<file path="config.mk">
export PLATFORM = asap7
export DESIGN_NAME = regfile_write_arbiter_flat
export DESIGN_NICKNAME = d
export VERILOG_FILES = /design/src/rtl/regfile_write_arbiter_if.sv /design/src/rtl/regfile_write_arbiter.sv /design/src/flat_wrapper.sv
export SDC_FILE = /design/constraint.sdc
export NUM_CORES = 1
export LEC_CHECK = 0
export BUFFER_PORTS_ARGS = -buffer_cell BUFx2_ASAP7_75t_R
export CORE_AREA = 1 1 9.9 10.1
export CORNER = TC
export CTS_CLUSTER_SIZE = 16
export DETAILED_ROUTE_END_ITERATION = 12
export DIE_AREA = 0 0 10.9 11.1
export MAX_ROUTING_LAYER = M5
export PLACE_DENSITY_LB_ADDON = 0.08
export SLEW_MARGIN = 0
export SYNTH_ARGS = -nofsm -noshare
export SYNTH_HDL_FRONTEND = slang
export SYNTH_SLANG_ARGS = --single-unit
</file>
<file path="constraint.sdc">
# times in ps, capacitances in fF
create_clock -name clk -period 317 [get_ports clk]
set_clock_uncertainty 15 [all_clocks]
set_input_delay 63.4 -clock clk [delete_from_list [all_inputs] [get_ports clk]]
set_output_delay 63.4 -clock clk [all_outputs]
set_load 1 [all_outputs]
</file>
<file path="src/rtl/regfile_write_arbiter_if.sv">
// Writeback request bus: two requesters (A = ALU, B = load) with valid/ready handshakes.
interface regfile_write_arbiter_if #(
  parameter int DATA_W = 32,
  parameter int ADDR_W = 3
);
  logic              a_valid;
  logic [ADDR_W-1:0] a_reg;
  logic [DATA_W-1:0] a_data;
  logic              a_ready;
  logic              b_valid;
  logic [ADDR_W-1:0] b_reg;
  logic [DATA_W-1:0] b_data;
  logic              b_ready;

  modport master (
    output a_valid, a_reg, a_data, b_valid, b_reg, b_data,
    input  a_ready, b_ready
  );

  modport slave (
    input  a_valid, a_reg, a_data, b_valid, b_reg, b_data,
    output a_ready, b_ready
  );
endinterface

</file>
<file path="src/rtl/regfile_write_arbiter.sv">
// Round-robin arbiter for the register file write port, with a per-register
// busy scoreboard (reserve at issue, release on committed write).

module regfile_sb_cell (
  input  logic clk,
  input  logic rst,
  input  logic set,
  input  logic clr,
  output logic q
);
  // A reservation landing on the same edge as a release wins.
  always_ff @(posedge clk) begin
    if (rst)      q <= 1'b0;
    else if (set) q <= 1'b1;
    else if (clr) q <= 1'b0;
  end
endmodule

module regfile_write_arbiter #(
  parameter int DATA_W   = 32,
  parameter int ADDR_W   = 3,
  parameter int NUM_REGS = 8
) (
  input  logic                clk,
  input  logic                rst,
  regfile_write_arbiter_if.slave wb,
  input  logic                rsv_valid,
  input  logic [ADDR_W-1:0]   rsv_reg,
  output logic [NUM_REGS-1:0] busy,
  output logic                rsv_err,
  output logic                RegWrite,
  output logic [ADDR_W-1:0]   write_reg,
  output logic [DATA_W-1:0]   write_data
);
  localparam int STAGES = 1;

  typedef struct packed {
    logic [ADDR_W-1:0] addr;
    logic [DATA_W-1:0] data;
  } wr_req_t;

  wr_req_t req_a, req_b, req_win, wr_q;
  logic    grant_a, grant_b;
  logic    prio_b;
  logic [STAGES:0] vld_pipe;
  logic [NUM_REGS-1:0] set_vec, clr_vec;

  assign req_a = '{addr: wb.a_reg, data: wb.a_data};
  assign req_b = '{addr: wb.b_reg, data: wb.b_data};

  // prio_b=1 means A won last, so B is preferred on a tie.
  assign grant_a = !rst && wb.a_valid && (!wb.b_valid || !prio_b);
  assign grant_b = !rst && wb.b_valid && !grant_a;
  assign wb.a_ready = grant_a;
  assign wb.b_ready = grant_b;

  assign req_win     = grant_b ? req_b : req_a;
  assign vld_pipe[0] = grant_a || grant_b;

  always_ff @(posedge clk) begin
    if (rst) begin
      prio_b            <= 1'b0;
      vld_pipe[STAGES:1] <= '0;
      wr_q              <= '0;
    end else begin
      vld_pipe[STAGES:1] <= vld_pipe[STAGES-1:0];
      if (vld_pipe[0]) begin
        prio_b <= grant_a;
        wr_q   <= req_win;
      end
    end
  end

  assign RegWrite   = vld_pipe[STAGES];
  assign write_reg  = wr_q.addr;
  assign write_data = wr_q.data;

  for (genvar r = 0; r < NUM_REGS; r++) begin : g_sb
    assign set_vec[r] = rsv_valid && (rsv_reg == ADDR_W'(r));
    assign clr_vec[r] = RegWrite && (write_reg == ADDR_W'(r));
    regfile_sb_cell u_cell (
      .clk (clk),
      .rst (rst),
      .set (set_vec[r]),
      .clr (clr_vec[r]),
      .q   (busy[r])
    );
  end

  // Double reservation: flagged only when the bit is not being released this edge.
  always_ff @(posedge clk) begin
    if (rst) rsv_err <= 1'b0;
    else     rsv_err <= |(set_vec & busy & ~clr_vec);
  end
endmodule

</file>
<file path="src/flat_wrapper.sv">
// flat-port wrapper written by rule: the top's interface ports become plain ports
module regfile_write_arbiter_flat 
#(
  parameter int DATA_W   = 32,
  parameter int ADDR_W   = 3,
  parameter int NUM_REGS = 8
)
  (clk, rst, rsv_valid, rsv_reg, busy, rsv_err, RegWrite, write_reg, write_data, wb_a_valid, wb_a_reg, wb_a_data, wb_b_valid, wb_b_reg, wb_b_data, wb_a_ready, wb_b_ready);
  regfile_write_arbiter_if #(.DATA_W(DATA_W), .ADDR_W(ADDR_W)) wb_i ();
  input  logic clk;
  input  logic rst;
  input  logic rsv_valid;
  input  logic [ADDR_W-1:0] rsv_reg;
  output logic [NUM_REGS-1:0] busy;
  output logic rsv_err;
  output logic RegWrite;
  output logic [ADDR_W-1:0] write_reg;
  output logic [DATA_W-1:0] write_data;
  input wire logic [$bits(wb_i.a_valid)-1:0] wb_a_valid;
  input wire logic [$bits(wb_i.a_reg)-1:0] wb_a_reg;
  input wire logic [$bits(wb_i.a_data)-1:0] wb_a_data;
  input wire logic [$bits(wb_i.b_valid)-1:0] wb_b_valid;
  input wire logic [$bits(wb_i.b_reg)-1:0] wb_b_reg;
  input wire logic [$bits(wb_i.b_data)-1:0] wb_b_data;
  output wire logic [$bits(wb_i.a_ready)-1:0] wb_a_ready;
  output wire logic [$bits(wb_i.b_ready)-1:0] wb_b_ready;
  assign wb_i.a_valid = wb_a_valid;
  assign wb_i.a_reg = wb_a_reg;
  assign wb_i.a_data = wb_a_data;
  assign wb_i.b_valid = wb_b_valid;
  assign wb_i.b_reg = wb_b_reg;
  assign wb_i.b_data = wb_b_data;
  assign wb_a_ready = wb_i.a_ready;
  assign wb_b_ready = wb_i.b_ready;
  regfile_write_arbiter #(.DATA_W(DATA_W), .ADDR_W(ADDR_W), .NUM_REGS(NUM_REGS)) u_core (.clk(clk), .rst(rst), .wb(wb_i), .rsv_valid(rsv_valid), .rsv_reg(rsv_reg), .busy(busy), .rsv_err(rsv_err), .RegWrite(RegWrite), .write_reg(write_reg), .write_data(write_data));
endmodule
</file>
* After elaboration in Yosys (flattened, before gate mapping)
Cells that the tools add are included.
** Word-level totals
- Register bits :: 46
- Output and inout bits :: 47
- Logic and storage cells :: 84
- Input bits :: 78
** Cells by class
- Reductions and logical operators :: 37
- Eq/ne operators :: 14
- Muxes and demuxes :: 17
- Bitwise operators :: 3
** Operators by type and width (count)
- 35-bit two-way mux :: 1
- 3-bit == test, second input constant :: 8
- 1-bit logical AND :: 20
- 8-bit AND :: 2
- 1-bit two-way mux :: 16
- 2-bit nonzero test :: 8
- 3-bit by 2-bit == test with 1-bit output, second input constant :: 4
- 8-bit NOT :: 1
- 8-bit OR reduction :: 1
- 3-bit by 1-bit == test with 1-bit output, second input constant :: 2
- 3-bit zero test :: 2
- 1-bit zero test :: 4
- 1-bit logical OR :: 2

* Longest topological paths before layout
Gate-level depths: netlist (run 1).
- Depth in word-level cells :: 6
- Mapped depth :: 9
- Gate-level depth less buffers :: 7

* Modules after synthesis
From an unflattened synthesis (run 1), not the netlist that was laid out.
** Unflattened totals
- Cells, all modules :: 326
- Area total of the unflattened synthesis :: 37.310 um^2
** By module, submodules not included
- regfile_write_arbiter :: cells each 286, instances 1, area each 32.761 um^2, seq. area each 11.081 um^2
- regfile_sb_cell :: cells each 5, instances 8, area each 0.569 um^2, seq. area each 0.292 um^2

* Worst setup path after synthesis (run 1)
No wires, ideal clock.
- Path kind :: in2out
- From :: input port rst
- To :: output port wb_a_ready
- Stages on the path :: 5
- Path slack :: 33.6 ps
- Arrival :: 205.0 ps
- Required time :: 238.6 ps
- Buffers on the path :: 3
- Cells stage by stage :: BUFx3 INVx1 BUFx2 BUFx2 OA211x2
** Between the ends
- Longest elaborated chain between the ends :: 3
** RTL lines
- from (decl) :: line flat_wrapper.sv:11 : input logic rst;
- 1-bit zero test :: line regfile_write_arbiter.sv:52 : assign grant_a = !rst && wb.a_valid && (!wb.b_valid || !prio_b);
- 1-bit logical AND (2 in a row) :: line regfile_write_arbiter.sv:52
- to (decl) :: line flat_wrapper.sv:25 : output wire logic [$bits(wb_i.a_ready)-1:0] wb_a_ready;
Every way passes these cells.

* Worst setup path after layout (run 1)
- From :: register u_core.prio_b
- To :: output port wb_b_ready
** Between the ends
- Longest elaborated chain between the ends :: 5
** RTL lines
- from (decl) :: line regfile_write_arbiter.sv:44 : logic prio_b;
- from (signal assigned) :: line regfile_write_arbiter.sv:68 : prio_b <= grant_a;
- 1-bit zero test :: line regfile_write_arbiter.sv:52
- 1-bit logical OR :: line regfile_write_arbiter.sv:52
- 1-bit logical AND :: line regfile_write_arbiter.sv:52
- 1-bit zero test :: line regfile_write_arbiter.sv:53 : assign grant_b = !rst && wb.b_valid && !grant_a;
- 1-bit logical AND :: line regfile_write_arbiter.sv:53
- to (decl) :: line flat_wrapper.sv:26 : output wire logic [$bits(wb_i.b_ready)-1:0] wb_b_ready;
Every way passes these cells.

==> results of run 1 <==
==> Yosys cell counts <==
| master | instances | area share |
|---|---|---|
| NOR2x1_ASAP7_75t_R | 7 | 0.016 |
| AO21x1_ASAP7_75t_R | 37 | 0.087 |
| NAND2x2_ASAP7_75t_R | 1 | 0.0039 |
| INVx8_ASAP7_75t_R | 1 | 0.0039 |
| BUFx12f_ASAP7_75t_R | 1 | 0.0070 |
| AOI21x1_ASAP7_75t_R | 3 | 0.0094 |
| DFFHQNx1_ASAP7_75t_R | 46 | 0.36 |
| OA21x2_ASAP7_75t_R | 6 | 0.016 |
| OA22x2_ASAP7_75t_R | 1 | 0.0039 |
| NAND2x1_ASAP7_75t_R | 36 | 0.084 |
| AND2x2_ASAP7_75t_R | 28 | 0.066 |
| OAI21x1_ASAP7_75t_R | 1 | 0.0031 |
| NAND3x1_ASAP7_75t_R | 1 | 0.0043 |
| OR4x1_ASAP7_75t_R | 5 | 0.014 |
| OA211x2_ASAP7_75t_R | 36 | 0.11 |
| INVx1_ASAP7_75t_R | 52 | 0.061 |
| BUFx6f_ASAP7_75t_R | 3 | 0.012 |
| OA31x2_ASAP7_75t_R | 1 | 0.0059 |
| AND4x1_ASAP7_75t_R | 4 | 0.011 |
| AO31x2_ASAP7_75t_R | 1 | 0.0063 |
| BUFx2_ASAP7_75t_R | 23 | 0.045 |
| BUFx3_ASAP7_75t_R | 2 | 0.0047 |
| AND2x4_ASAP7_75t_R | 9 | 0.035 |
| OR3x1_ASAP7_75t_R | 8 | 0.019 |
| AND3x1_ASAP7_75t_R | 4 | 0.0094 |
==> final cells by class <==
| class | count | area [um2] | area share |
|---|---|---|---|
| Timing Repair Buffer | 132 | 9.812 | 0.2073 |
| Sequential cell | 46 | 13.41 | 0.2833 |
| Multi-Input combinational cell | 189 | 18.92 | 0.3998 |
| Tap cell | 66 | 1.925 | 0.04065 |
| Inverter | 53 | 2.420 | 0.05112 |
| Clock buffer | 8 | 0.7582 | 0.01601 |
| Timing Repair inverter | 1 | 0.08748 | 0.001848 |
==> through the flow <==
step	area [um2]	hold slack [ps]	utilization	instances
after detailed placement	46.29	56.66	0.5867	484
after global routing	47.34	15.47	0.6000	495
after floorplan	37.30	51.49	-	317
after CTS	47.33	16.32	0.5998	495
after global placement	46.29	57.04	0.5867	484
final	47.34	18.30	0.6000	495
==> worst max path at each step <==
stage | startpoint | endpoint | slack, ps | cells after the start
global placement | wb_a_valid | u_core.write_reg[2] | 18 | 7
finish | u_core.prio_b | wb_b_ready | 10 | 5
detailed placement | wb_a_valid | u_core.write_reg[2] | 17 | 7
global route | u_core.prio_b | wb_b_ready | 0.2 | 5
floorplan | rst | wb_a_ready | 34 | 5
CTS | u_core.prio_b | wb_b_ready | 7 | 5
==> power by group <==
group | total (uW) | switching, uW | internal [uW]
registers | 195 | 9.92 | 185
logic | 97.5 | 41.5 | 56.0
clock network | 93.5 | 55.4 | 38.1
==> metal layers <==
metal	up-vias	routed length (um)	part of all wire	GRT usage
M7	-	0	0	-
M6	0	0	0	-
M5	0	61	0.077	0.04033
M4	66	66	0.084	0.03219
M3	187	350	0.44	0.1599
M2	1450	311	0.39	0.1653
M1	1246	-	-	-
==> cells by family (layout without fill, tap and decap cells) <==
group | count (synthesis) | in the layout
DFF | 46 | 46
AOI/OAI and AO/OA | 86 | 86
buffers and inverters | 82 | 194
and+or+nand+nor | 103 | 103
==> worst register-to-register path, delay by kind of cell (launching register included) <==
kind | cells | stage delay [ps]
buffers and inverters | 3 | 78
AO/OA/AOI/OAI | 2 | 77
flip-flops | 1 | 72
AND/OR/NAND/NOR | 2 | 64
==> what timing repair did <==
| action | in CTS | in global routing |
|---|---|---|
| cloned | 1 | 0 |
| resized for setup | 1 | 1 |
| setup buffers | 2 | 0 |
| hold buffers | 0 | 0 |
| pin swaps | 1 | 2 |
| setup endpoints to repair | 1 | 1 |
==> cell usage in the layout (no fill, tap or decap) <==
cell type,count
AO31x2_ASAP7_75t_R,1
BUFx4f_ASAP7_75t_R,1
OAI21x1_ASAP7_75t_R,1
OA211x2_ASAP7_75t_R,36
BUFx2_ASAP7_75t_R,129
OR3x2_ASAP7_75t_R,1
INVx8_ASAP7_75t_R,1
BUFx10_ASAP7_75t_R,1
AOI21x1_ASAP7_75t_R,3
INVx1_ASAP7_75t_R,52
AND2x4_ASAP7_75t_R,9
BUFx6f_ASAP7_75t_R,1
AO21x1_ASAP7_75t_R,37
OA22x2_ASAP7_75t_R,1
OR4x1_ASAP7_75t_R,5
NOR2x1_ASAP7_75t_R,7
BUFx3_ASAP7_75t_R,8
AND2x2_ASAP7_75t_R,28
OA31x2_ASAP7_75t_R,1
AND3x1_ASAP7_75t_R,4
DFFHQNx1_ASAP7_75t_R,46
NAND2x2_ASAP7_75t_R,1
NAND3x1_ASAP7_75t_R,1
NAND2x1_ASAP7_75t_R,36
OA21x2_ASAP7_75t_R,6
OR3x1_ASAP7_75t_R,7
AND4x1_ASAP7_75t_R,4
INVx4_ASAP7_75t_R,1
==> out/results.md, run 1 <==
### Logic synthesis
* 0.3597 — sequential-to-total area share from yosys stat
* 0 — share of synthesized cell area in full adder, half adder and majority cells
* 1 — YS warnings
* 0.2443 — compound-cell area share of the yosys netlist
* 0.1177 um2 — Avg Cell Area, Syn
* 0.2627 — share of synthesized cell area in and, or, nand and nor gates
* 317 — Gate Count Post-Synth
* simple AND/OR/NAND/NOR gates — combinational family with the most area after synthesis
* 25 — post-synth cell types
* 0 — XOR/XNOR share of the synthesized area
* 46 — flip-flop and latch count after synthesis
* 395 — Syn Nets
* 37.30 um2 — netlist area before placement

### Critical path
* u_core.prio_b — FF-to-FF Start
* 239 ps — data required time of the worst path
* flip-flops — Top Family by Delay on Critical Path
* 229 ps — CP arrival
* 10 ps — reg-to-reg setup timing slack
* DFFHQNx1_ASAP7_75t_R — cell at the slowest stage of the critical path
* NAND2x2 > INVx1 > OR3x2 > INVx8 > BUFx3 — cell chain of the critical path
* 3 — combined buffer and inverter count along the critical path
* output pin — type of element capturing the critical path
* reg -> out — Crit Path Class
* 7 — Worst Reg-to-Reg Cells
* u_core.write_data[23] — FF-to-FF End
* flip-flop — critical path launch point type
* 3 — peak fanout along the critical path
* 72 ps — slowest cell delay on critical path

### Final layout
* 506 — Layout Nets
* 32 — flip-flop count of the largest register after layout
* 26.93% — area added between synthesis and finish
* 486 — number of fill cells in the layout
* 0.5268 — fraction of layout instances using a drive strength above 1
* 0 — number of antenna cells inserted

### Global route
* 0 — gr ovfl total
* 2930 — via count of the first global-routing pass
* 0.1057 — total global routing track utilization
* 50 — pin count of the biggest net entering global routing
* 1.286 mm — global-route wire length before repair

### Worst hold path
* wb_b_valid — startpoint of the worst hold path
* 3 — number of stages on the worst hold path
* in -> reg — worst min-delay path class
* u_core.prio_b — hold-critical path endpoint

### CTS
* 55 ps — Skew-Pair Late Insertion Delay
* built — CTS tree
* 2 — number of levels in the clock H-tree
* 5 — number of CTS-inserted buffers
* 42 ps — clock-pin slew on the worst setup and hold paths
* BUFx2_ASAP7_75t_R — Root Driver
* 46 — total number of clock tree sinks
* 2 — maximum root-to-sink buffer count

### Flow run
* 0 — total of max-cap violations

### Route
* 64 — DR iter-0 viols
* 0 — post-detailed-route DRC marker count
* 2949 — via count
* 0 — number of nets with antenna violations after routing
* 789 um — total routed wirelength
* 5.958 — routed via count divided by cell count
* 2 — length of the first detailed-routing pass in iterations
* 1.594 um — detailed-route wire length per cell

### Placed design
* 124 — number of port buffers
* 593.9 um — post-detailed-placement half-perimeter wirelength
* 0.5612 — GPL Wtd Cong
* 16.78 ps — placement-stage worst setup slack

### Floorplan
* 0.4727 — Initial Util
* 78.91 um2 — Core Area
* 10.90 um — die width
* 11.10 um — Die H
* 121.0 um2 — full die area
* 33 — number of cell rows
* 125 — IO Count

### STA
* no — unrepaired setup endpoints after global routing
* 0.9698 — part of the cycle the worst path needs
* 0 — fin. max-slew vios
* 0 — count of endpoints failing setup in the final report
* 0 ps — Setup TNS
* 0 — Hold Violations, Final
* 9.574 ps — final worst-path setup slack
* 307.4 ps — time the worst path needs with I/O delays and setup
* 3.253 GHz — top achievable clock speed
* 0.7079 — worst rel slew slack
* 93.47 ps — Tightest Pin Transition

### Power and ir drop
* 385.6 uW — total power
* 0.04243 uW — standby leakage power
* 0.002285 V — IR drop worst, VDD
* 8144 nW/um2 — power density cells

### Status
* finished, final reports clean — status

Note: power is estimated with default switching activity, not from simulation.
==> run 2, diff against run 1 <==
- clock period: 317 -> 290 ps (I/O delays scaled with it)
==> out/results.md, run 2 (same netlist as run 1, synthesis figures left out) <==
### STA
* 13.97 ps — Hold Slack, was 18.30 ps
* 0 — Hold Violations, Final, unchanged
* 3.411 GHz — top achievable clock speed
* 0.7781 — worst rel slew slack, was 0.7079
* 1 — count of endpoints failing setup in the final report, was 0
* 71.02 ps — Tightest Pin Transition, was 93.47 ps
* 293.1 ps — time the worst path needs with I/O delays and setup
* yes — unrepaired setup endpoints after global routing, was no
* 0 — fin. max-slew vios, unchanged
* -3.148 ps — final worst-path setup slack, was 9.574 ps
* 1.011 — part of the cycle the worst path needs

### Route
* 62 um — amount of wire on M4 after detailed routing, was 66 um
* 1.571 um — detailed-route wire length per cell, was 1.594 um
* 5.855 — routed via count divided by cell count, was 5.958
* 0 — post-detailed-route DRC marker count, unchanged
* 2904 — via count, was 2949
* 341 um — M3 Wirelength, was 350 um
* 79 — DR iter-0 viols, was 64
* 0 — number of nets with antenna violations after routing, unchanged
* 4 — length of the first detailed-routing pass in iterations, was 2
* M5 — Top Layer Used, unchanged
* 779 um — total routed wirelength, was 789 um
* 319 um — wl on M2, was 311 um

### Worst hold path
* rst — startpoint of the worst hold path, was wb_b_valid
* 3 — number of stages on the worst hold path, unchanged
* in -> reg — worst min-delay path class, unchanged

### Power and ir drop
* 0.04277 uW — standby leakage power, was 0.04243 uW
* 113.2 uW — net load switching power, was 106.8 uW
* 288.8 uW — internal power, was 278.7 uW
* 0.2816 — sw frac, was 0.2770
* 0.529 — Reg power frac, was 0.505
* 8470 nW/um2 — power density cells, was 8144 nW/um2
* 0.002161 V — IR drop worst, VDD, was 0.002285 V
* 0.269 — Combinational Power Share, was 0.253
* 0.202 — Clock power frac, was 0.242

### Placed design
* 46.35 um2 — Placed Instance Area, was 46.29 um2
* 580.5 um — post-detailed-placement half-perimeter wirelength, was 593.9 um
* 124 — number of port buffers, unchanged
* 0.5612 — GPL Wtd Cong, unchanged
* -4.364 ps — placement-stage worst setup slack, was 16.78 ps

### CTS
* 2 — number of levels in the clock H-tree, unchanged
* 54 ps — Skew-Pair Late Insertion Delay, was 55 ps
* 2 — maximum root-to-sink buffer count, unchanged
* 5 — number of CTS-inserted buffers, unchanged
* built — CTS tree, unchanged
* BUFx2_ASAP7_75t_R — Root Driver, unchanged
* 46 — total number of clock tree sinks, unchanged
* 39 ps — clock-pin slew on the worst setup and hold paths, was 42 ps

### Critical path
* 70 ps — slowest cell delay on critical path, was 72 ps
* u_core.write_data[4] — FF-to-FF End, was u_core.write_data[23]
* NAND2x2 > INVx2 > OR3x2 > INVx8 > BUFx6f — cell chain of the critical path, was NAND2x2 > INVx1 > OR3x2 > INVx8 > BUFx3
* reg -> out — Crit Path Class, unchanged
* 7 — Worst Reg-to-Reg Cells, unchanged
* wb_b_ready — Critical Path Sink, unchanged
* u_core.prio_b — Critical path origin, unchanged
* output pin — type of element capturing the critical path, unchanged
* 217 ps — data required time of the worst path, was 239 ps
* u_core.prio_b — FF-to-FF Start, unchanged
* 220 ps — CP arrival, was 229 ps
* flip-flop — critical path launch point type, unchanged
* 2 ps — reg-to-reg setup timing slack, was 10 ps
* 2 — peak fanout along the critical path, was 3
* DFFHQNx1_ASAP7_75t_R — cell at the slowest stage of the critical path, unchanged

### Final layout
* 0.5302 — fraction of layout instances using a drive strength above 1, was 0.5268
* 32 — flip-flop count of the largest register after layout, unchanged
* 488 — number of fill cells in the layout, was 486
* 0 — number of antenna cells inserted, unchanged
* 13.41 um2 — area of all sequential standard cells, unchanged
* 47.47 um2 — final design instance area without fill, was 47.34 um2
* 27.29% — area added between synthesis and finish, was 26.93%
* 18.92 um2 — area of combinational cells with multiple inputs, unchanged
* 508 — Layout Nets, was 506
* BUFx2_ASAP7_75t_R — most common cell after layout, fill and taps aside, unchanged
* 131 x BUFx2_ASAP7_75t_R, 51 x INVx1_ASAP7_75t_R, 46 x DFFHQNx1_ASAP7_75t_R — commonest non-fill, non-tap cells in the layout, was 129 x BUFx2_ASAP7_75t_R, 52 x INVx1_ASAP7_75t_R, 46 x DFFHQNx1_ASAP7_75t_R
* 0.6016 — share of the core filled with cells, was 0.6000

### Global route
* 0 — gr ovfl total, unchanged
* 0.1047 — total global routing track utilization, was 0.1057
* 2924 — via count of the first global-routing pass, was 2930
* 1.273 mm — global-route wire length before repair, was 1.286 mm
* 60 — pin count of the biggest net entering global routing, was 50

### Floorplan
* 125 — IO Count, unchanged
* 78.91 um2 — Core Area, unchanged
* 10.90 um — die width, unchanged
* 0.4727 — Initial Util, unchanged
* 121.0 um2 — full die area, unchanged
* 33 — number of cell rows, unchanged
* 11.10 um — Die H, unchanged

### Flow run
* 0 — total of max-cap violations, unchanged

### Status
* negative setup slack — violations in the final reports
* finished, violations left — status, was finished, final reports clean

run 2: cell types whose count changed in the layout (fill, tap and decap cells not counted), sizes merged:
| cell | previous run | this run |
|---|---|---|
| BUF | 140 | 141 |
run 2: what timing repair did:
item	4_1_cts	5_1_grt
gates resized for setup	6	5
cloned	1	0
setup buffers	3	0
pin swaps	2	1
endpoints found under the hold margin	1	0
hold buffers	1	0
endpoints found under the setup margin	1	36
run 2: layout make-up:
cell class,count,share of cell area
Timing Repair inverter,1,0.002457
Timing Repair Buffer,134,0.2138
Inverter,53,0.05129
Tap cell,66,0.04054
Multi-Input combinational cell,189,0.3986
Sequential cell,46,0.2826
Clock buffer,7,0.01075
run 2: critical path, delay by kind of cell (launching register included):
kind | cells | cell delay [ps]
buffers and inverters | 3 | 34
and+or+nand+nor | 2 | 62
DFF | 1 | 70
run 2: worst min path at each step:
stage	endpoint
after global routing	u_core.prio_b
final	u_core.prio_b
after floorplan	u_core.g_sb[2].u_cell.q
after global placement	u_core.g_sb[2].u_cell.q
after CTS	u_core.prio_b
after detailed placement	u_core.g_sb[2].u_cell.q
run 2: per-stage QoR:
stage	instances	TNS, ps	power (uW)
6_report	496	-3.148	402.1
5_1_grt	496	-14.55	415.4
4_1_cts	496	-5.984	404.0
3_5_place_dp	484	-90.31	327.3
3_3_place_gp	484	-52.69	326.9
2_1_floorplan	317	0	292.2
run 2: metal layers:
layer | GRT usage | vias to the layer above
M4 | 0.02858 | 67
M3 | 0.1461 | 179
M2 | 0.1836 | 1409
M1 | - | 1249
M5 | 0.03720 | 0
M6 | - | 0
M7 | - | -
run 2: power by group through the flow:
stage / Combinational [uW] / Clock, uW / Sequential, uW
after floorplan: 73.6 / 0 / 219
after global placement: 106 / 0 / 221
after CTS: 109 / 82.1 / 213
final: 108 / 81.1 / 213
after detailed placement: 107 / 0 / 221
after global routing: 115 / 86.7 / 214
==> run 3, diff against run 2 <==
- CORE_AREA: 1 1 9.9 10.1 -> 1 1 12.3 12.5
- DIE_AREA: 0 0 10.9 11.1 -> 0 0 13.3 13.5
- SETUP_SLACK_MARGIN: not set -> 2.0
==> out/results.md, run 3 (same netlist as run 1, synthesis figures left out) <==
### Status
* finished, violations left — status, unchanged
* negative setup slack — violations in the final reports, unchanged

### Power and ir drop
* 0.2702 — sw frac, was 0.2816
* 0.003674 V — IR drop worst, VDD, was 0.002161 V
* 0.249 — Combinational Power Share, was 0.269
* 0.266 — Clock power frac, was 0.202
* 320.5 uW — internal power, was 288.8 uW
* 0.04356 uW — standby leakage power, was 0.04277 uW
* 9067 nW/um2 — power density cells, was 8470 nW/um2
* 118.7 uW — net load switching power, was 113.2 uW
* 0.485 — Reg power frac, was 0.529

### Placed design
* 654 um — post-detailed-placement half-perimeter wirelength, was 580.5 um
* 0.5591 — GPL Wtd Cong, was 0.5612
* 124 — number of port buffers, unchanged
* -6.146 ps — placement-stage worst setup slack, was -4.364 ps

### Worst hold path
* in -> reg — worst min-delay path class, unchanged
* 3 — number of stages on the worst hold path, unchanged

### Flow run
* 0 — total of max-cap violations, unchanged

### Route
* 390 um — M3 Wirelength, was 341 um
* 4 — length of the first detailed-routing pass in iterations, unchanged
* 51 — DR iter-0 viols, was 79
* 0 — number of nets with antenna violations after routing, unchanged
* 0 — post-detailed-route DRC marker count, unchanged
* 359 um — wl on M2, was 319 um
* 2974 — via count, was 2904
* 63 um — amount of wire on M4 after detailed routing, was 62 um
* 1.738 um — detailed-route wire length per cell, was 1.571 um
* 895 um — total routed wirelength, was 779 um
* 5.775 — routed via count divided by cell count, was 5.855

### Final layout
* 727 — number of fill cells in the layout, was 488
* 0 — number of antenna cells inserted, unchanged
* 0.5290 — fraction of layout instances using a drive strength above 1, was 0.5302
* 124 x BUFx2_ASAP7_75t_R, 52 x INVx1_ASAP7_75t_R, 46 x DFFHQNx1_ASAP7_75t_R — commonest non-fill, non-tap cells in the layout, was 131 x BUFx2_ASAP7_75t_R, 51 x INVx1_ASAP7_75t_R, 46 x DFFHQNx1_ASAP7_75t_R
* 29.90% — area added between synthesis and finish, was 27.29%
* 32 — flip-flop count of the largest register after layout, unchanged
* BUFx2_ASAP7_75t_R — most common cell after layout, fill and taps aside, unchanged
* 508 — Layout Nets, unchanged
* 0.3804 — share of the core filled with cells, was 0.6016

### Floorplan
* 13.30 um — die width, was 10.90 um
* 13.50 um — Die H, was 11.10 um
* 127.4 um2 — Core Area, was 78.91 um2
* 0.2928 — Initial Util, was 0.4727
* 42 — number of cell rows, was 33
* 125 — IO Count, unchanged
* 179.6 um2 — full die area, was 121.0 um2

### CTS
* 0 — CTS hold repair buffers, was 1
* 5 — number of CTS-inserted buffers, unchanged
* 2 — number of levels in the clock H-tree, unchanged
* 2 — maximum root-to-sink buffer count, unchanged
* 58 ps — Skew-Pair Late Insertion Delay, was 54 ps
* 26 ps — clock-pin slew on the worst setup and hold paths, was 39 ps
* 46 — total number of clock tree sinks, unchanged
* BUFx4_ASAP7_75t_R — Root Driver, was BUFx2_ASAP7_75t_R
* built — CTS tree, unchanged

### STA
* 69.71 ps — Tightest Pin Transition, was 71.02 ps
* -3.524 ps — Setup TNS, was -3.148 ps
* yes — unrepaired setup endpoints after global routing, unchanged
* -3.524 ps — final worst-path setup slack, was -3.148 ps
* 293.5 ps — time the worst path needs with I/O delays and setup, was 293.1 ps
* 0.7822 — worst rel slew slack, was 0.7781
* 14.31 ps — Hold Slack, was 13.97 ps
* 0 — Hold Violations, Final, unchanged
* 1 — count of endpoints failing setup in the final report, unchanged
* 3.407 GHz — top achievable clock speed, was 3.411 GHz
* 0 — fin. max-slew vios, unchanged
* 1.012 — part of the cycle the worst path needs, was 1.011

### Critical path
* 66 ps — slowest cell delay on critical path, was 70 ps
* 2 — peak fanout along the critical path, unchanged
* 217 ps — data required time of the worst path, about the same
* reg -> out — Crit Path Class, unchanged
* flip-flop — critical path launch point type, unchanged
* 221 ps — CP arrival, was 220 ps
* NAND2x2 > INVx1 > OR3x2 > INVx8 > BUFx6f — cell chain of the critical path, was NAND2x2 > INVx2 > OR3x2 > INVx8 > BUFx6f
* 3 — combined buffer and inverter count along the critical path, unchanged
* output pin — type of element capturing the critical path, unchanged
* flip-flops — Top Family by Delay on Critical Path, unchanged
* 5 — cell count along the critical path, unchanged
* 8 — Worst Reg-to-Reg Cells, was 7
* DFFHQNx1_ASAP7_75t_R — cell at the slowest stage of the critical path, unchanged

### Global route
* 0.02206 — M4 track demand over resource, was 0.02858
* 0 — gr ovfl total, unchanged
* M2 — grt peak-use layer, unchanged
* 0.08001 — total global routing track utilization, was 0.1047
* 3011 — via count of the first global-routing pass, was 2924
* 0.1165 — M3 demand-to-capacity share in global routing, was 0.1461
* 1.387 mm — global-route wire length before repair, was 1.273 mm
* 0.1285 — fraction of M2 tracks used by global routing, was 0.1836
* 40 — pin count of the biggest net entering global routing, was 60

run 3: cell count changes in the layout (fill, tap and decap cells not counted):
| cell | before | now |
|---|---|---|
| BUFx6f_ASAP7_75t_R | 2 | 3 |
| INVx2_ASAP7_75t_R | 1 | 0 |
| BUFx2_ASAP7_75t_R | 131 | 124 |
| INVx1_ASAP7_75t_R | 51 | 52 |
| BUFx10_ASAP7_75t_R | 1 | 2 |
| BUFx4_ASAP7_75t_R | 0 | 5 |
| BUFx4f_ASAP7_75t_R | 0 | 1 |
run 3: path summary, 6_finish.rpt:
path,to,slack (ps),from
hold / removal,u_core.prio_b,14,wb_b_valid
hold reg to reg,u_core.g_sb[2].u_cell.q,55,u_core.g_sb[2].u_cell.q
setup / recovery,wb_b_ready,-4,u_core.prio_b
setup reg to reg,u_core.write_reg[2],6,u_core.prio_b
run 3: timing repair:
action                                  in CTS  in global routing
resized for setup                            8                  2
pin swaps                                    2                  0
endpoints found under the setup margin      21                 33
cloned                                       1                  0
setup buffers                                3                  0
run 3: final cells by class:
cell class / instances / area [um2] / share of cell area
clock buffers: 8 / 0.9040 / 0.01866
inverters: 53 / 2.420 / 0.04995
multi-input cells: 189 / 18.92 / 0.3906
flip-flops and latches: 46 / 13.41 / 0.2769
well taps: 84 / 2.449 / 0.05056
repair buffers: 134 / 10.22 / 0.2110
repair inverters: 1 / 0.1166 / 0.002407
run 3: layer usage:
metal	vias up	share of wire
M7	-	0
M6	0	0
M5	0	0.091
M4	75	0.070
M3	166	0.44
M2	1483	0.40
M1	1250	-
run 3: metrics by stage:
step                instance area (um2)  total power, uW  instances
global route                      48.45            456.4        515
floorplan                         37.30            292.2        317
CTS                               48.38            444.1        515
detailed placement                46.96            329.1        503
finish                            48.45            439.3        515
global placement                  46.96            328.8        503
run 3: power groups by stage:
stage               logic (uW)  registers [uW]  clock network (uW)
floorplan                 73.6             219                   0
global placement           108             221                   0
detailed placement         108             221                   0
CTS                        111             213                 120
global route               117             214                 126
finish                     109             213                 117
run 3: worst min-delay path: cells and delay by family:
family          cells  cell delay (ps)
buf+inv             1               17
simple gates        1                8
compound gates      1               21
